Note: the PDK is modified. The flow below ran on ASAP7 with modified .lib files, in which the cells' delays, pin capacitances and power were randomly rescaled. The results are therefore not those of the original ASAP7. The other PDK files (.lef, .gds, wire RC) are unchanged.

<file path="config.mk">
export PLATFORM = asap7
export DESIGN_NAME = debug_step_controller
export DESIGN_NICKNAME = d
export VERILOG_FILES = /design/src/rtl/debug_step_controller.sv
export SDC_FILE = /design/constraint.sdc
export NUM_CORES = 1
export LEC_CHECK = 0
export BC_NLDM_LIB_FILES = /design/modified/asap7sc7p5t_AO_RVT_FF_nldm_211120.lib /design/modified/asap7sc7p5t_INVBUF_RVT_FF_nldm_220122.lib /design/modified/asap7sc7p5t_OA_RVT_FF_nldm_211120.lib /design/modified/asap7sc7p5t_SIMPLE_RVT_FF_nldm_211120.lib /design/modified/asap7sc7p5t_SEQ_RVT_FF_nldm_220123.lib
export BUFFER_PORTS_ARGS = -buffer_cell BUFx3_ASAP7_75t_R
export CORE_UTILIZATION = 30
export CORNER = BC
export DETAILED_ROUTE_END_ITERATION = 16
export PLACE_DENSITY = 0.57
export SLEW_MARGIN = 0
export SYNTH_ARGS = -nofsm -noshare
export SYNTH_HDL_FRONTEND = slang
export SYNTH_SLANG_ARGS = --single-unit
</file>
<file path="constraint.sdc">
# times in ps, capacitances in fF
create_clock -name phy_clk -period 380 [get_ports phy_clk]
set_input_delay 57 -clock phy_clk [delete_from_list [all_inputs] [get_ports phy_clk]]
set_output_delay 57 -clock phy_clk [all_outputs]
set_load 2 [all_outputs]
</file>
<file path="src/rtl/debug_step_controller.sv">
// rtl/debug_step_controller.sv - host-side single-step / burst sequencer driving the single_step level
// Pulses are 2 cycles high and at least 2 cycles low so the debug unit's two-flop edge detector counts each exactly once.
module debug_step_controller #(
  parameter int COUNT_WIDTH = 16,
  parameter int GAP_WIDTH   = 8
) (
  input  logic                   phy_clk,
  input  logic                   reset,
  input  logic                   trig_single,
  input  logic                   trig_run,
  input  logic                   trig_abort,
  input  logic [COUNT_WIDTH-1:0] step_count,
  input  logic [GAP_WIDTH-1:0]   step_gap,
  input  logic                   break_enable,
  input  logic [7:0]             break_value,
  input  logic [7:0]             clock_counter,
  output logic                   single_step,
  output logic                   busy,
  output logic                   done,
  output logic [COUNT_WIDTH-1:0] steps_done,
  output logic [1:0]             stop_reason
);

  typedef enum logic [1:0] {
    IDLE  = 2'd0,
    PULSE = 2'd1,
    GAP   = 2'd2
  } state_t;

  localparam logic [1:0] REASON_NONE     = 2'b00;
  localparam logic [1:0] REASON_COMPLETE = 2'b01;
  localparam logic [1:0] REASON_BREAK    = 2'b10;
  localparam logic [1:0] REASON_ABORT    = 2'b11;

  localparam logic [GAP_WIDTH-1:0]   GAP_MIN   = GAP_WIDTH'(2);
  localparam logic [GAP_WIDTH-1:0]   GAP_ONE   = GAP_WIDTH'(1);
  localparam logic [COUNT_WIDTH-1:0] COUNT_ONE = COUNT_WIDTH'(1);

  state_t                 state_q, state_d;
  logic [COUNT_WIDTH-1:0] remain_q, remain_d;
  logic [COUNT_WIDTH-1:0] steps_q, steps_d;
  logic [GAP_WIDTH-1:0]   gap_q, gap_d;
  logic [GAP_WIDTH-1:0]   cnt_q, cnt_d;
  logic                   single_step_q, single_step_d;
  logic                   busy_q, busy_d;
  logic                   done_q, done_d;
  logic [1:0]             reason_q, reason_d;

  logic [GAP_WIDTH-1:0]   eff_gap;
  logic [COUNT_WIDTH-1:0] steps_inc;
  logic [COUNT_WIDTH-1:0] remain_dec;
  logic                   break_hit;
  logic                   gap_last;
  logic                   start_req;
  logic [COUNT_WIDTH-1:0] start_count;

  assign eff_gap    = (step_gap < GAP_MIN) ? GAP_MIN : step_gap;
  assign steps_inc  = (&steps_q) ? steps_q : steps_q + COUNT_ONE;
  assign remain_dec = (remain_q == '0) ? '0 : remain_q - COUNT_ONE;
  assign break_hit  = break_enable && (clock_counter == break_value);
  assign gap_last   = (cnt_q == gap_q - GAP_ONE);

  // abort outranks both starts; in IDLE it simply suppresses them
  assign start_req   = !trig_abort && (trig_single || trig_run);
  assign start_count = trig_single ? COUNT_ONE : step_count;

  always_comb begin
    state_d       = state_q;
    remain_d      = remain_q;
    steps_d       = steps_q;
    gap_d         = gap_q;
    cnt_d         = cnt_q;
    single_step_d = single_step_q;
    done_d        = done_q;
    reason_d      = reason_q;

    case (state_q)
      IDLE: begin
        if (start_req) begin
          gap_d = eff_gap;
          cnt_d = '0;
          if (start_count == '0) begin
            steps_d  = '0;
            remain_d = '0;
            done_d   = 1'b1;
            reason_d = REASON_COMPLETE;
          end else begin
            // first pulse is counted on the edge that raises single_step
            state_d       = PULSE;
            single_step_d = 1'b1;
            steps_d       = COUNT_ONE;
            remain_d      = start_count - COUNT_ONE;
            done_d        = 1'b0;
            reason_d      = REASON_NONE;
          end
        end
      end

      PULSE: begin
        if (trig_abort) begin
          state_d       = IDLE;
          single_step_d = 1'b0;
          cnt_d         = '0;
          done_d        = 1'b1;
          reason_d      = REASON_ABORT;
        end else if (cnt_q == GAP_ONE) begin
          state_d       = GAP;
          single_step_d = 1'b0;
          cnt_d         = '0;
        end else begin
          cnt_d = cnt_q + GAP_ONE;
        end
      end

      GAP: begin
        if (trig_abort) begin
          state_d       = IDLE;
          single_step_d = 1'b0;
          cnt_d         = '0;
          done_d        = 1'b1;
          reason_d      = REASON_ABORT;
        end else if (gap_last) begin
          cnt_d = '0;
          if (remain_q == '0) begin
            state_d  = IDLE;
            done_d   = 1'b1;
            reason_d = REASON_COMPLETE;
          end else if (break_hit) begin
            state_d  = IDLE;
            done_d   = 1'b1;
            reason_d = REASON_BREAK;
          end else begin
            state_d       = PULSE;
            single_step_d = 1'b1;
            steps_d       = steps_inc;
            remain_d      = remain_dec;
          end
        end else begin
          cnt_d = cnt_q + GAP_ONE;
        end
      end

      default: begin
        state_d       = IDLE;
        single_step_d = 1'b0;
        cnt_d         = '0;
      end
    endcase

    busy_d = (state_d != IDLE);
  end

  always_ff @(posedge phy_clk or posedge reset) begin
    if (reset) begin
      state_q       <= IDLE;
      remain_q      <= '0;
      steps_q       <= '0;
      gap_q         <= GAP_MIN;
      cnt_q         <= '0;
      single_step_q <= 1'b0;
      busy_q        <= 1'b0;
      done_q        <= 1'b0;
      reason_q      <= REASON_NONE;
    end else begin
      state_q       <= state_d;
      remain_q      <= remain_d;
      steps_q       <= steps_d;
      gap_q         <= gap_d;
      cnt_q         <= cnt_d;
      single_step_q <= single_step_d;
      busy_q        <= busy_d;
      done_q        <= done_d;
      reason_q      <= reason_d;
    end
  end

  assign single_step = single_step_q;
  assign busy        = busy_q;
  assign done        = done_q;
  assign steps_done  = steps_q;
  assign stop_reason = reason_q;

endmodule

</file>
<file path="asap7_excerpts/config.mk">
# Excerpt of asap7/config.mk
# The design's config.mk overrides what is set with ?=.
export DONT_USE_CELLS          = *x1p*_ASAP7* *xp*_ASAP7*
export DONT_USE_CELLS          += SDF* ICG*
export IO_PLACER_H             ?= M4
export IO_PLACER_V             ?= M5
export PLACE_DENSITY ?= 0.60
export MIN_ROUTING_LAYER       ?= M2
export MIN_CLK_ROUTING_LAYER   ?= M4
export MAX_ROUTING_LAYER       ?= M7
</file>
<file path="asap7_excerpts/tech.lef">
# Excerpt of asap7/lef/asap7_tech_1x_201209.lef
LAYER M2
  TYPE ROUTING ;
  DIRECTION HORIZONTAL ;
  WIDTH 0.018 ;
  PITCH 0.045 0.036 ;
END M2
LAYER M3
  TYPE ROUTING ;
  DIRECTION VERTICAL ;
  PITCH 0.036 ;
  WIDTH 0.018 ;
END M3
LAYER M4
  TYPE ROUTING ;
  DIRECTION HORIZONTAL ;
  PITCH 0.048 ;
  WIDTH 0.024 ;
END M4
LAYER M5
  TYPE ROUTING ;
  DIRECTION VERTICAL ;
  PITCH 0.048 ;
  WIDTH 0.024 ;
END M5
LAYER M6
  TYPE ROUTING ;
  DIRECTION HORIZONTAL ;
  PITCH 0.064 ;
  WIDTH 0.032 ;
END M6
LAYER M7
  TYPE ROUTING ;
  DIRECTION VERTICAL ;
  PITCH 0.064 ;
  WIDTH 0.032 ;
  TYPE ROUTING ;
  DIRECTION VERTICAL ;
END M7
# Excerpt of asap7/lef/asap7sc7p5t_28_R_1x_220121a.lef
SITE asap7sc7p5t
  CLASS CORE ;
  SIZE 0.054 BY 0.270 ;
END asap7sc7p5t
</file>
<file path="asap7_excerpts/setRC.tcl">
# Excerpt of asap7/setRC.tcl
# kohm/um and fF/um, for estimates until the routed wires are extracted.
set_layer_rc -layer M2 -resistance 4.62311E-02 -capacitance 1.84542E-01
set_layer_rc -layer M3 -resistance 3.63251E-02 -capacitance 1.53955E-01
set_layer_rc -layer M4 -resistance 2.03083E-02 -capacitance 1.89434E-01
set_layer_rc -layer M5 -resistance 1.93005E-02 -capacitance 1.71593E-01
set_layer_rc -layer M6 -resistance 1.18619E-02 -capacitance 1.76146E-01
set_layer_rc -layer M7 -resistance 1.25311E-02 -capacitance 1.47030E-01
set_wire_rc -signal -resistance 3.23151E-02 -capacitance 1.73323E-01
set_wire_rc -clock -resistance 5.13971E-02 -capacitance 1.44549E-01
</file>
<file path="asap7_excerpts/modified/cells.lib">
/* modified .lib: these are not the original PDK's values */
/* An excerpt, not the whole library; the values are the modified ones that the flow read. It holds,
   for a selection of cell families, the type with the most total area after synthesis (run 1). Some
   cells of the worst setup path after layout (run 1) are included. Some of that path's arcs have
   their delay table, with only the index points near the path's slews and loads. Where several
   tables fit an arc's edges, the slowest sets its delay; tables that set no delay on this path are
   left out. Further tables are examples, with their first few index points only. All files have the
   units and conditions of the first. Everything else is left out. */
/* /design/modified/asap7sc7p5t_AO_RVT_FF_nldm_211120.lib (modified) */
library (asap7sc7p5t_AO_RVT_FF_nldm_211120) {
  delay_model : table_lookup;
  capacitive_load_unit (1,ff);
  leakage_power_unit : "1pW";
  time_unit : "1ps";
  voltage_unit : "1V";
  input_threshold_pct_fall : 50;
  input_threshold_pct_rise : 50;
  nom_voltage : 0.77;
  output_threshold_pct_fall : 50;
  output_threshold_pct_rise : 50;
  slew_lower_threshold_pct_fall : 10;
  slew_lower_threshold_pct_rise : 10;
  slew_upper_threshold_pct_fall : 90;
  slew_upper_threshold_pct_rise : 90;
  lu_table_template (delay_template_7x7_x1) {
    variable_1 : input_net_transition;
    variable_2 : total_output_net_capacitance;
  }
  power_lut_template (power_template_7x7_x1) {
    variable_1 : input_transition_time;
    variable_2 : total_output_net_capacitance;
  }
  cell (AO21x1_ASAP7_75t_R) {
    area : 0.08748;
    leakage_power () {
      value : 30.3456;
    }
    pin (Y) {
      direction : output;
      function : "(A1 * A2) + (B)";
      internal_power () {
        related_pin : "B";
        when : "(!A1 * !A2)";
        rise_power (power_template_7x7_x1) {
          index_1 ("5, 10, 20");
          index_2 ("0.72, 1.44, 2.88");
          values ( \
            "0.134528, 0.140857, 0.146345", \
            "0.128069, 0.133276, 0.138957", \
            "0.124286, 0.129007, 0.135006" \
          );
        }
      }
    }
    pin (A1) {
      direction : input;
      capacitance : 0.483606;
      rise_capacitance : 0.483606;
      fall_capacitance : 0.477046;
    }
    pin (A2) {
      direction : input;
      capacitance : 0.494655;
      rise_capacitance : 0.494655;
      fall_capacitance : 0.494521;
    }
    pin (B) {
      direction : input;
      capacitance : 0.494881;
      rise_capacitance : 0.488918;
      fall_capacitance : 0.494881;
    }
  }
  cell (AO32x1_ASAP7_75t_R) {
    area : 0.11664;
    pin (Y) {
      direction : output;
      function : "(A1 * A2 * A3) + (B1 * B2)";
      timing () {
        related_pin : "B1";
        timing_sense : positive_unate;
        timing_type : combinational;
        when : "(A1 * A2 * !A3 * B2)";
        cell_rise (delay_template_7x7_x1) {
          index_1 ("5, 10, 20");
          index_2 ("0.72, 1.44, 2.88");
          values ( \
            "23.5661, 27.4582, 33.9556", \
            "25.6525, 29.5365, 36.0405", \
            "29.3882, 33.2653, 39.7642" \
          );
        }
      }
    }
    pin (A1) {
      direction : input;
      capacitance : 0.433628;
      rise_capacitance : 0.429806;
      fall_capacitance : 0.433628;
    }
    pin (A2) {
      direction : input;
      capacitance : 0.366395;
      rise_capacitance : 0.366395;
      fall_capacitance : 0.363783;
    }
    pin (A3) {
      direction : input;
      capacitance : 0.403609;
      rise_capacitance : 0.403609;
      fall_capacitance : 0.400789;
    }
    pin (B1) {
      direction : input;
      capacitance : 0.379009;
      rise_capacitance : 0.378424;
      fall_capacitance : 0.379009;
    }
    pin (B2) {
      direction : input;
      capacitance : 0.345609;
      rise_capacitance : 0.345609;
      fall_capacitance : 0.341605;
    }
  }
}
/* /design/modified/asap7sc7p5t_INVBUF_RVT_FF_nldm_220122.lib (modified) */
library (asap7sc7p5t_INVBUF_RVT_FF_nldm_211120) {
  lu_table_template (delay_template_7x7_x1) {
    variable_1 : input_net_transition;
    variable_2 : total_output_net_capacitance;
  }
  cell (BUFx2_ASAP7_75t_R) {
    area : 0.0729;
    leakage_power () {
      value : 35.6612;
    }
    pin (Y) {
      direction : output;
      function : "A";
    }
    pin (A) {
      direction : input;
      capacitance : 0.421241;
      rise_capacitance : 0.421241;
      fall_capacitance : 0.420995;
    }
  }
  cell (BUFx6f_ASAP7_75t_R) {
    area : 0.1458;
    pin (Y) {
      direction : output;
      function : "A";
      timing () {
        related_pin : "A";
        timing_sense : positive_unate;
        timing_type : combinational;
        cell_fall (delay_template_7x7_x1) {
          index_1 ("20, 40, 80, 160");
          index_2 ("11.52, 23.04");
          values ( \
            "35.9754, 44.3648", \
            "43.987, 52.5574", \
            "55.3311, 64.2013", \
            "71.1175, 80.3642" \
          );
        }
      }
    }
    pin (A) {
      direction : input;
      capacitance : 0.973207;
      rise_capacitance : 0.973207;
      fall_capacitance : 0.970623;
    }
  }
  cell (INVx1_ASAP7_75t_R) {
    area : 0.04374;
    leakage_power () {
      value : 16.3081;
    }
    pin (Y) {
      direction : output;
      function : "!A";
      timing () {
        related_pin : "A";
        timing_sense : negative_unate;
        timing_type : combinational;
        cell_rise (delay_template_7x7_x1) {
          index_1 ("5, 10, 20");
          index_2 ("0.72, 1.44");
          values ( \
            "6.53804, 9.02404", \
            "8.3986, 11.141", \
            "11.0317, 14.6743" \
          );
        }
      }
    }
    pin (A) {
      direction : input;
      capacitance : 0.64953;
      rise_capacitance : 0.649494;
      fall_capacitance : 0.64953;
    }
  }
}
/* /design/modified/asap7sc7p5t_OA_RVT_FF_nldm_211120.lib (modified) */
library (asap7sc7p5t_OA_RVT_FF_nldm_211120) {
  lu_table_template (delay_template_7x7_x1) {
    variable_1 : input_net_transition;
    variable_2 : total_output_net_capacitance;
  }
  cell (OA211x2_ASAP7_75t_R) {
    area : 0.11664;
    pin (Y) {
      direction : output;
      function : "(A1 * B * C) + (A2 * B * C)";
      timing () {
        related_pin : "C";
        timing_sense : positive_unate;
        timing_type : combinational;
        when : "(A1 * A2 * B)";
        cell_fall (delay_template_7x7_x1) {
          index_1 ("5, 10");
          index_2 ("1.44, 2.88");
          values ( \
            "39.0869, 43.2693", \
            "41.2857, 45.4872" \
          );
        }
      }
    }
    pin (A1) {
      direction : input;
      capacitance : 0.405875;
      rise_capacitance : 0.402479;
      fall_capacitance : 0.405875;
    }
    pin (A2) {
      direction : input;
      capacitance : 0.427814;
      rise_capacitance : 0.42755;
      fall_capacitance : 0.427814;
    }
    pin (B) {
      direction : input;
      capacitance : 0.327763;
      rise_capacitance : 0.327763;
      fall_capacitance : 0.322718;
    }
    pin (C) {
      direction : input;
      capacitance : 0.335446;
      rise_capacitance : 0.335446;
      fall_capacitance : 0.329356;
    }
  }
  cell (OAI22x1_ASAP7_75t_R) {
    area : 0.1458;
    leakage_power () {
      value : 92.4601;
    }
    pin (Y) {
      direction : output;
      function : "(!A1 * !A2) + (!B1 * !B2)";
    }
    pin (A1) {
      direction : input;
      capacitance : 0.89823;
      rise_capacitance : 0.885968;
      fall_capacitance : 0.89823;
    }
    pin (A2) {
      direction : input;
      capacitance : 1.00139;
      rise_capacitance : 1.00139;
      fall_capacitance : 1.00067;
    }
    pin (B1) {
      direction : input;
      capacitance : 0.828292;
      rise_capacitance : 0.827257;
      fall_capacitance : 0.828292;
    }
    pin (B2) {
      direction : input;
      capacitance : 0.936945;
      rise_capacitance : 0.936945;
      fall_capacitance : 0.924608;
    }
  }
}
/* /design/modified/asap7sc7p5t_SIMPLE_RVT_FF_nldm_211120.lib (modified) */
library (asap7sc7p5t_SIMPLE_RVT_FF_nldm_250407) {
  lu_table_template (delay_template_7x7) {
    variable_1 : input_net_transition;
    variable_2 : total_output_net_capacitance;
  }
  power_lut_template (power_template_7x7) {
    variable_1 : input_transition_time;
    variable_2 : total_output_net_capacitance;
  }
  cell (AND3x1_ASAP7_75t_R) {
    area : 0.08748;
    cell_leakage_power : 43.2031;
    leakage_power () {
      value : 43.2031;
    }
    pin (Y) {
      direction : output;
      function : "(A * B * C)";
      timing () {
        related_pin : "C";
        timing_sense : positive_unate;
        timing_type : combinational;
        cell_fall (delay_template_7x7) {
          index_1 ("10, 20");
          index_2 ("0.72, 1.44");
          values ( \
            "16.3784, 18.8171", \
            "19.9683, 22.4474" \
          );
        }
      }
    }
    pin (A) {
      direction : input;
      capacitance : 0.450792;
      rise_capacitance : 0.450171;
      fall_capacitance : 0.450792;
    }
    pin (B) {
      direction : input;
      capacitance : 0.422588;
      rise_capacitance : 0.422588;
      fall_capacitance : 0.41488;
    }
    pin (C) {
      direction : input;
      capacitance : 0.445338;
      rise_capacitance : 0.445338;
      fall_capacitance : 0.4371;
    }
  }
  cell (NAND2x1_ASAP7_75t_R) {
    area : 0.08748;
    cell_leakage_power : 48.195;
    leakage_power () {
      value : 48.195;
    }
    pin (Y) {
      direction : output;
      function : "(!A) + (!B)";
      timing () {
        related_pin : "A";
        timing_sense : negative_unate;
        timing_type : combinational;
        cell_rise (delay_template_7x7) {
          index_1 ("20, 40");
          index_2 ("0.72, 1.44");
          values ( \
            "15.2449, 18.2167", \
            "20.4507, 24.27" \
          );
        }
      }
    }
    pin (A) {
      direction : input;
      capacitance : 0.701337;
      rise_capacitance : 0.701337;
      fall_capacitance : 0.679451;
    }
    pin (B) {
      direction : input;
      capacitance : 0.702357;
      rise_capacitance : 0.701311;
      fall_capacitance : 0.702357;
    }
  }
  cell (NOR2x1_ASAP7_75t_R) {
    area : 0.08748;
    cell_leakage_power : 22.9365;
    leakage_power () {
      value : 22.9365;
    }
    pin (Y) {
      direction : output;
      function : "(!A * !B)";
      timing () {
        related_pin : "A";
        timing_sense : negative_unate;
        timing_type : combinational;
        cell_rise (delay_template_7x7) {
          index_1 ("5, 10");
          index_2 ("0.72, 1.44");
          values ( \
            "7.96274, 10.1797", \
            "9.39302, 11.6807" \
          );
        }
      }
    }
    pin (A) {
      direction : input;
      capacitance : 0.882446;
      rise_capacitance : 0.852728;
      fall_capacitance : 0.882446;
    }
    pin (B) {
      direction : input;
      capacitance : 0.894394;
      rise_capacitance : 0.894394;
      fall_capacitance : 0.892806;
    }
  }
  cell (OR3x1_ASAP7_75t_R) {
    area : 0.08748;
    cell_leakage_power : 26.2104;
    leakage_power () {
      value : 26.2104;
    }
    pin (Y) {
      direction : output;
      function : "(A) + (B) + (C)";
      timing () {
        related_pin : "A";
        timing_sense : positive_unate;
        timing_type : combinational;
        cell_rise (delay_template_7x7) {
          index_1 ("5, 10, 20");
          index_2 ("0.72, 1.44");
          values ( \
            "10.5847, 12.7901", \
            "12.0757, 14.2839", \
            "14.1124, 16.3524" \
          );
        }
      }
      internal_power () {
        related_pin : "C";
        rise_power (power_template_7x7) {
          index_1 ("5, 10, 20");
          index_2 ("0.72, 1.44, 2.88");
          values ( \
            "0.274963, 0.283961, 0.291346", \
            "0.268118, 0.275273, 0.283748", \
            "0.261697, 0.268095, 0.275981" \
          );
        }
      }
    }
    pin (A) {
      direction : input;
      capacitance : 0.53603;
      rise_capacitance : 0.53603;
      fall_capacitance : 0.535023;
    }
    pin (B) {
      direction : input;
      capacitance : 0.502813;
      rise_capacitance : 0.493197;
      fall_capacitance : 0.502813;
    }
    pin (C) {
      direction : input;
      capacitance : 0.52994;
      rise_capacitance : 0.519194;
      fall_capacitance : 0.52994;
    }
  }
  cell (TIEHIx1_ASAP7_75t_R) {
    area : 0.04374;
    cell_leakage_power : 0.371884;
    leakage_power () {
      value : 0.371884;
    }
    pin (H) {
      direction : output;
      function : "1";
    }
  }
  cell (XNOR2x2_ASAP7_75t_R) {
    area : 0.16038;
    cell_leakage_power : 101.881;
    leakage_power () {
      value : 101.881;
    }
    pin (Y) {
      direction : output;
      function : "(A * B) + (!A * !B)";
      timing () {
        related_pin : "B";
        timing_sense : negative_unate;
        timing_type : combinational;
        when : "!A";
        cell_fall (delay_template_7x7) {
          index_1 ("10, 20, 40");
          index_2 ("1.44, 2.88");
          values ( \
            "45.0802, 49.612", \
            "48.4232, 52.9573", \
            "53.0483, 57.5407" \
          );
        }
      }
    }
    pin (A) {
      direction : input;
      capacitance : 1.01731;
      rise_capacitance : 1.01128;
      fall_capacitance : 1.01731;
    }
    pin (B) {
      direction : input;
      capacitance : 0.95348;
      rise_capacitance : 0.95348;
      fall_capacitance : 0.863124;
    }
  }
}
/* /design/modified/asap7sc7p5t_SEQ_RVT_FF_nldm_220123.lib (modified) */
library (asap7sc7p5t_SEQ_RVT_FF_nldm_220123) {
  lu_table_template (delay_template_7x7) {
    variable_1 : input_net_transition;
    variable_2 : total_output_net_capacitance;
  }
  power_lut_template (passive_power_template_7x1) {
    variable_1 : input_transition_time;
  }
  cell (DFFASRHQNx1_ASAP7_75t_R) {
    area : 0.37908;
    leakage_power () {
      value : 78.1751;
    }
    pin (QN) {
      direction : output;
      function : "IQN";
      timing () {
        related_pin : "CLK";
        timing_sense : non_unate;
        timing_type : rising_edge;
        cell_fall (delay_template_7x7) {
          index_1 ("20, 40");
          index_2 ("2.88, 5.76, 11.52");
          values ( \
            "54.676, 64.9811, 81.6009", \
            "59.1033, 69.4167, 86.0466" \
          );
        }
      }
    }
    pin (CLK) {
      direction : input;
      capacitance : 0.407553;
      rise_capacitance : 0.407553;
      fall_capacitance : 0.407396;
      internal_power () {
        when : "(!D * !RESETN * !SETN * !QN)";
        rise_power (passive_power_template_7x1) {
          index_1 ("5, 10, 20");
          values ( \
            "0.270945, 0.267025, 0.263227" \
          );
        }
      }
    }
    pin (D) {
      direction : input;
      capacitance : 0.504977;
      rise_capacitance : 0.504977;
      fall_capacitance : 0.502614;
    }
    pin (RESETN) {
      direction : input;
      capacitance : 0.650356;
      rise_capacitance : 0.650356;
      fall_capacitance : 0.648245;
    }
    pin (SETN) {
      direction : input;
      capacitance : 0.943213;
      rise_capacitance : 0.941309;
      fall_capacitance : 0.943213;
    }
    ff (IQN,IQNN) {
      clear : "!SETN";
      clocked_on : "CLK";
      next_state : "!D";
      preset : "!RESETN";
    }
  }
}
</file>
The following results are with the modified .lib, not the original.
### Cells and area after synthesis (run 1), for the excerpt's cell types

Cells by type
* DFFASRHQNx1: number 55, total area 20.849 µm²
* OR3x1: number 39, total area 3.412 µm²
* AO21x1: number 38, total area 3.324 µm²
* XNOR2x2: number 15, total area 2.406 µm²
* NAND2x1: number 26, total area 2.274 µm²
* INVx1: number 51, total area 2.231 µm²
* OAI22x1: number 13, total area 1.895 µm²
* OA211x2: number 16, total area 1.866 µm²
* AND3x1: number 20, total area 1.750 µm²
* BUFx2: number 22, total area 1.604 µm²
* NOR2x1: number 15, total area 1.312 µm²
* AO32x1: number 9, total area 1.050 µm²
* BUFx6f: number 4, total area 0.583 µm²
* TIEHIx1: number 1, total area 0.044 µm²
* types not in the excerpt (23): number 137, total area 15.892 µm²
* total: number 461, total area 60.492 µm²

### Slew, load and delay along the final worst setup path (run 1)

Extracted parasitics: loads include the wires, and delays are computed at the effective capacitance, not at the whole load.

* path type: register to register
* launch clock arrival: 75.7 ps

Arc by arc
* DFFASRHQNx1: arc CLK -> QN, edge in and out rise -> fall, input wire delay 0.0 ps, slew at the input 32.7 ps, fanout 4, load 3.34 fF, arc delay 59.0 ps, output arrival 134.8 ps
* XOR2x2: arc B -> Y, edge in and out fall -> rise, input wire delay 0.2 ps, slew at the input 31.8 ps, fanout 1, load 1.00 fF, arc delay 52.8 ps, output arrival 187.8 ps
* XNOR2x2: arc B -> Y, edge in and out rise -> fall, input wire delay 0.0 ps, slew at the input 13.9 ps, fanout 1, load 0.57 fF, arc delay 43.6 ps, output arrival 231.5 ps
* AND3x1: arc C -> Y, edge in and out fall -> fall, input wire delay 0.0 ps, slew at the input 11.1 ps, fanout 1, load 0.39 fF, arc delay 15.6 ps, output arrival 247.2 ps
* OA211x2: arc C -> Y, edge in and out fall -> fall, input wire delay 0.0 ps, slew at the input 5.8 ps, fanout 2, load 1.78 fF, arc delay 40.3 ps, output arrival 287.5 ps
* AO21x2: arc A1 -> Y, edge in and out fall -> fall, input wire delay 0.4 ps, slew at the input 17.5 ps, fanout 16, load 10.49 fF, arc delay 46.2 ps, output arrival 334.1 ps
* BUFx6f: arc A -> Y, edge in and out fall -> fall, input wire delay 0.9 ps, slew at the input 45.4 ps, fanout 17, load 13.72 fF, arc delay 45.7 ps, output arrival 380.6 ps
* NAND2x1: arc A -> Y, edge in and out fall -> rise, input wire delay 2.5 ps, slew at the input 31.1 ps, fanout 1, load 0.50 fF, arc delay 17.1 ps, output arrival 400.2 ps
* AO32x1: arc B1 -> Y, edge in and out rise -> rise, input wire delay 0.0 ps, slew at the input 17.1 ps, fanout 1, load 0.54 fF, arc delay 27.3 ps, output arrival 427.6 ps

* arrival: 427.6 ps
* data required time: 442.5 ps
* slack: 14.9 ps

The following results are with the modified .lib, not the original.
==> flow_summary.ini, run 1 <==
[critical_path]
end_kind = flop
r2r-start = gap_q[3]$_DFFE_PP0P_
ff2ff_setup_slack_ps = 15
crit_family = compound AO/OA/AOI/OAI gates
critical-path-max-stage-delay_ps = 59
rr_worst_depth = 8
path_class = flop to flop
path_cells = XOR2x2, XNOR2x2, AND3x1, OA211x2, AO21x2, BUFx6f, NAND2x1, AO32x1
cp_slowest_cell = DFFASRHQNx1
worstPathArrival_ps = 428
r2r_end = remain_q[8]$_DFFE_PP0P_
critPathLaunchType = flop
required_ps = 443
cp_num_buf_inv = 1
critPathMaxFanout = 17

[min_path]
holdPathStages = 2
min_to = gap_q[3]$_DFFE_PP0P_
hold_class = input pin to flop
hold_start = step_gap[3]

[yosys]
synth_top_flop_cell = DFFASRHQNx1
syn_area_sq_um = 60.5
yosys-top-cells-area = DFFASRHQNx1 34%, OR3x1 5.6%, AO21x1 5.5%, XNOR2x2 4.0%, NAND2x1 3.8%
syn_inst = 461
netlist.top_cell.by_area = DFFASRHQNx1
yosys.cell_types.count = 37
synth.most_common_cell = DFFASRHQNx1
yosysWarnings = 1
ys_seq_area_share_pct = 34.5
async_flop_share_pct = 100
synth_common_cells = 55 x DFFASRHQNx1, 51 x INVx1, 39 x OR3x1, 38 x AO21x1, 26 x NAND2x1
ys_seq_elements = 55
yosysTopAreaCellShare_pct = 34.5
syn_area_per_cell_sq_um = 0.131

[power_and_ir_drop]
peakVddDrop_mv = 2.58
power.density_nw_per_um2 = 12600
power_leakage_uw = 0.0203
power.share.switching_pct = 35.9
pwr-share-clk_pct = 14.0
internal_power_uw = 585
p_seq_share_pct = 31.5
power.switching_uw = 327
power.total_uw = 912
p_comb_share_pct = 54.4

[clock_tree]
worstSkewPairLatency_ps = 77
cts_buffer_depth = 2
cts_tree = done
clockRootBuffer = BUFx4
cts_made_buffers = 5
cts.clk_slew.worst_paths_ps = 33
cts_setup_buffers = 0
htree_levels = 2
cts.sinks = 55

[finish]
drive_above_1_share_pct = 33.2
final_util_pct = 36.4
area_growth_pct = 19.6
n_antenna_cell = 0
nets = 629

[die]
die_w_um = 16.2
coreArea_sq_um = 199
start_util_pct = 30.5
die_h_um = 16.2
io_pins = 67
rows = 52
die_area_sq_um = 262

[route]
wl_per_cell_um = 1.93
antenna_left = 0
viasPerCell = 6.86
drc = 0
routed-via-count = 4723
wirelength_um = 1330
drtIter0Drc = 112
first_pass_iters = 2

[job]
cap_violations = 0

[timing]
final_max_slew_viol_count = 0
tightest_slew_ps = 133
rsz0062_at_grt = no
max_freq_ghz = 2.74
relSlewSlack_pct = 58.4
layout_min_cycle_time_ps = 365
setup_viol = 0
skew_ps = 4.58
min_period_over_period_pct = 96.1
hold_slack_ps = 5.25
hold_viol = 0
tns_ps = 0

[global_routing]
busiest_layer = M2
grt_pass1_wl_um = 2150
grt_pass1_vias = 4436
grtUsageTotal_pct = 6.16
overflow = 0
use_m4_pct = 1.12
grt.m2_usage_pct = 15.5
grt_max_degree = 33
m3_usage_pct = 11.9

[run_status]
outcome = finished, final reports clean

[placed_design]
routabilityCongestion = 0.549
dp_hpwl_um = 1030
port_buffers = 66
[registers in the layout (all words and copies together), names as in the netlist]
name,count
stop_reason,2
gap_q,8
remain_q,16
done,1
cnt_q,8
single_step,1
busy,1
steps_done,16
state_q,2
[cells by family after synthesis]
group	share of synthesized area, %
other	0.0723
buffers and inverters	7.59
AO/OA/AOI/OAI	25.4
flip-flops	34.5
AND/OR/NAND/NOR	25.1
XOR/XNOR	7.45
[worst register-to-register path, stage by stage (launching register included)]
cell and delay, ps:
DFFASRHQNx1 59, XOR2x2 53, XNOR2x2 44, AND3x1 16, OA211x2 40, AO21x2 47
BUFx6f 47, NAND2x1 20, AO32x1 27
[power by group through the flow]
| stage | sequential [uW] | clock (uW) | combinational (uW) |
|---|---|---|---|
| 6_report | 288 | 128 | 496 |
| 5_1_grt | 294 | 137 | 519 |
| 4_1_cts | 287 | 131 | 495 |
| 3_5_place_dp | 292 | 0 | 494 |
| 3_3_place_gp | 290 | 0 | 489 |
| 2_1_floorplan | 274 | 0 | 425 |
[worst max-delay path by stage]
stage               slack (ps)  cells after the start                        end                  from
detailed placement          -2                      8   remain_q[14]$_DFFE_PP0P_  gap_q[3]$_DFFE_PP0P_
finish                      15                      8    remain_q[8]$_DFFE_PP0P_  gap_q[3]$_DFFE_PP0P_
CTS                         16                      8    remain_q[8]$_DFFE_PP0P_  gap_q[3]$_DFFE_PP0P_
global placement             1                      8   remain_q[14]$_DFFE_PP0P_  gap_q[3]$_DFFE_PP0P_
floorplan                   26                      9  steps_done[2]$_DFFE_PP0P_  cnt_q[3]$_DFFE_PP0P_
global route                 6                      8    remain_q[8]$_DFFE_PP0P_  gap_q[3]$_DFFE_PP0P_
[what timing repair did]
item,CTS,global route
endpoints found under the hold margin,2,0
hold buffers,2,0
resized for setup,2,0
endpoints found under the setup margin,5,0
[per-stage QoR]
stage / area [sq um] / worst slack, ps / instances
2_1_floorplan: 62.9 / 25.8 / 515
5_1_grt: 72.4 / 5.84 / 688
6_report: 72.4 / 14.9 / 688
4_1_cts: 72.4 / 15.9 / 688
3_3_place_gp: 71.4 / 1.42 / 678
3_5_place_dp: 71.4 / -2.42 / 678
[layout make-up]
cell class | count | area, sq um
clock buffer | 8 | 0.816
tap | 104 | 3.03
multi-input combinational | 326 | 35.0
fill | 1000 | 126
tie | 55 | 2.41
sequential | 55 | 20.8
timing repair buffer | 89 | 8.02
inverter | 51 | 2.23
[cells in the final DEF (no fill, tap or decap), types with 4 or more instances in the layout]
| cell | n |
|---|---|
| OAI22x1 | 13 |
| OA21x2 | 18 |
| BUFx6f | 4 |
| OA211x2 | 16 |
| NAND2x1 | 26 |
| TIEHIx1 | 55 |
| BUFx4 | 5 |
| XNOR2x2 | 15 |
| DFFASRHQNx1 | 55 |
| BUFx3 | 82 |
| AO21x1 | 37 |
| OAI21x1 | 12 |
| AND4x1 | 10 |
| OR2x2 | 12 |
| AOI21x1 | 14 |
| AND5x1 | 6 |
| NOR2x1 | 15 |
| OR4x1 | 10 |
| INVx1 | 51 |
| AO32x1 | 9 |
| AND3x1 | 20 |
| AND2x2 | 19 |
| AOI22x1 | 4 |
| XOR2x2 | 12 |
| OR3x1 | 39 |
[routing by layer]
layer	part of all wire, %	routed length, um
M3	47	628
M5	2.7	36
M7	0	0
M2	42	561
M4	7.6	101
M6	0	0
(Power assumes the default switching activity.)
==> inputs of run 2 (changes only) <==
- CORE_MARGIN: not set -> 2.5
The following results are with the modified .lib, not the original.
==> run 2 against run 1 <==
Combinational power up 2%. Die area up 40%. Count of clock-buffer cells in the layout down 1. Worst hold slack better by 6.8 ps. Sequential cell count unchanged. Critical path type unchanged.
==> flow_summary.ini, run 2 (synthesized netlist as in run 1, its figures left out) <==
[run_status]
outcome = finished, final reports clean

[finish]
nets = 635
drive_above_1_share_pct = 33.9
layout_common_cells = 83 x BUFx3, 55 x DFFASRHQNx1, 55 x TIEHIx1
stdcell_area_sq_um = 72.7
layout_commonest_cell = BUFx3
area_growth_pct = 20.2
n_antenna_cell = 0

[timing]
relSlewSlack_pct = 56.8
hold_slack_ps = 12.1
hold_viol = 0
rsz0062_at_grt = no
setup_viol = 0
min_period_over_period_pct = 96.3
tightest_slew_ps = 138
layout_min_cycle_time_ps = 366
final_max_slew_viol_count = 0
max_freq_ghz = 2.73
skew_ps = 3.73
tns_ps = 0

[critical_path]
critPathLaunchType = flop
end_kind = flop
cp_slowest_cell = DFFASRHQNx1
path_cells = XOR2x2, XNOR2x2, AND3x1, OA211x2, AO21x2, BUFx6f, NAND2x1, AO32x1
cp_num_buf_inv = 1
path_class = flop to flop
critical-path-max-stage-delay_ps = 58
required_ps = 444
worstPathArrival_ps = 430
critPathMaxFanout = 17
crit_family = compound AO/OA/AOI/OAI gates

[power_and_ir_drop]
power.total_uw = 906
power.density_nw_per_um2 = 12500
peakVddDrop_mv = 3.25
power_leakage_uw = 0.0204

[min_path]
hold_class = input pin to asynchronous set/reset pin

[route]
drc = 0
wl_m4_um = 128
drtIter0Drc = 103
antenna_left = 0
dr_wl_m3_um = 707
routed-via-count = 4728
first_pass_iters = 3
wl_m2_um = 557
wirelength_um = 1460
wl_per_cell_um = 2.10
viasPerCell = 6.83

[die]
die_h_um = 19.2
die_w_um = 19.2
rows = 51
die_area_sq_um = 369
io_pins = 67
coreArea_sq_um = 195
start_util_pct = 31.1

[global_routing]
grt_pass1_vias = 4436
grtUsageTotal_pct = 4.76
grt_max_degree = 38
overflow = 0
grt_pass1_wl_um = 2280

[clock_tree]
worstSkewPairLatency_ps = 78
clockRootBuffer = BUFx4
cts_made_buffers = 5
cts.clk_slew.worst_paths_ps = 32
cts_buffer_depth = 2
htree_levels = 2
cts_tree = done
cts.sinks = 55

[placed_design]
routabilityCongestion = 0.538
postPlaceCellArea_sq_um = 71.4
port_buffers = 66
dp_hpwl_um = 1150

[job]
cap_violations = 0
==> run 2: changes by cell type in the layout (fill, tap and decap cells not counted), sizes merged <==
cell,change
BUF,+5
INV,+1
==> run 2: area by class of cell <==
class	instances	area, sq um
Sequential cell	55	20.8
Clock inverter	1	0.0583
Tap cell	102	2.97
Clock buffer	7	0.656
Tie cell	55	2.41
Inverter	51	2.23
Timing Repair Buffer	95	8.50
Multi-Input combinational cell	326	35.0
Fill cell	974	122
==> run 2: timing repair <==
action                                  CTS  global route
hold buffers                              2             5
endpoints found under the setup margin   12             0
gates resized for setup                   2             0
endpoints found under the hold margin     2             5
setup buffers                             0             0
==> run 2: worst register-to-register path, stage by stage (launching register included) <==
cell and delay (ps):
DFFASRHQNx1 58, XOR2x2 53, XNOR2x2 43, AND3x1 16
OA211x2 40, AO21x2 46, BUFx6f 49, NAND2x1 19
AO32x1 28
==> run 2: worst paths after layout <==
| kind | start | end | slack (ps) | cells after the start |
|---|---|---|---|---|
| max in group asynchronous | reset | steps_done[5]$_DFFE_PP0P_ | 262 | 3 |
| min in group phy_clk | step_gap[6] | gap_q[6]$_DFFE_PP0P_ | 14 | 3 |
| min reg2reg | remain_q[15]$_DFFE_PP0P_ | remain_q[15]$_DFFE_PP0P_ | 43 | 1 |
| max | gap_q[3]$_DFFE_PP0P_ | remain_q[8]$_DFFE_PP0P_ | 14 | 8 |
| max reg2reg | gap_q[3]$_DFFE_PP0P_ | remain_q[8]$_DFFE_PP0P_ | 14 | 8 |
| min | reset | gap_q[2]$_DFFE_PP0P_ | 12 | 2 |
==> run 2: report_power, final <==
group	internal [uW]	leakage [uW]	switching, uW
registers	220	0.00247	65.4
logic	301	0.0177	204
clock network	57.4	0.000208	58.9
total	578	0.0204	328
==> run 2: per-layer routing <==
layer	vias to the layer above	GRT usage [%]	share of wire [%]
M2	2606	10.2	38
M6	0	0	0
M5	0	1.36	4.3
M3	239	9.52	49
M4	48	2.08	8.8
M1	1835	-	-
M7	-	0	0
==> run 2: stage by stage <==
step / cells / setup WS, ps / utilization [%]
4_1_cts: 687 / 14.6 / 37.1
5_1_grt: 692 / 6.41 / 37.3
2_1_floorplan: 515 / 25.8 / -
6_report: 692 / 14.1 / 37.3
3_5_place_dp: 676 / -9.28 / 36.6
3_3_place_gp: 676 / -4.65 / 36.6
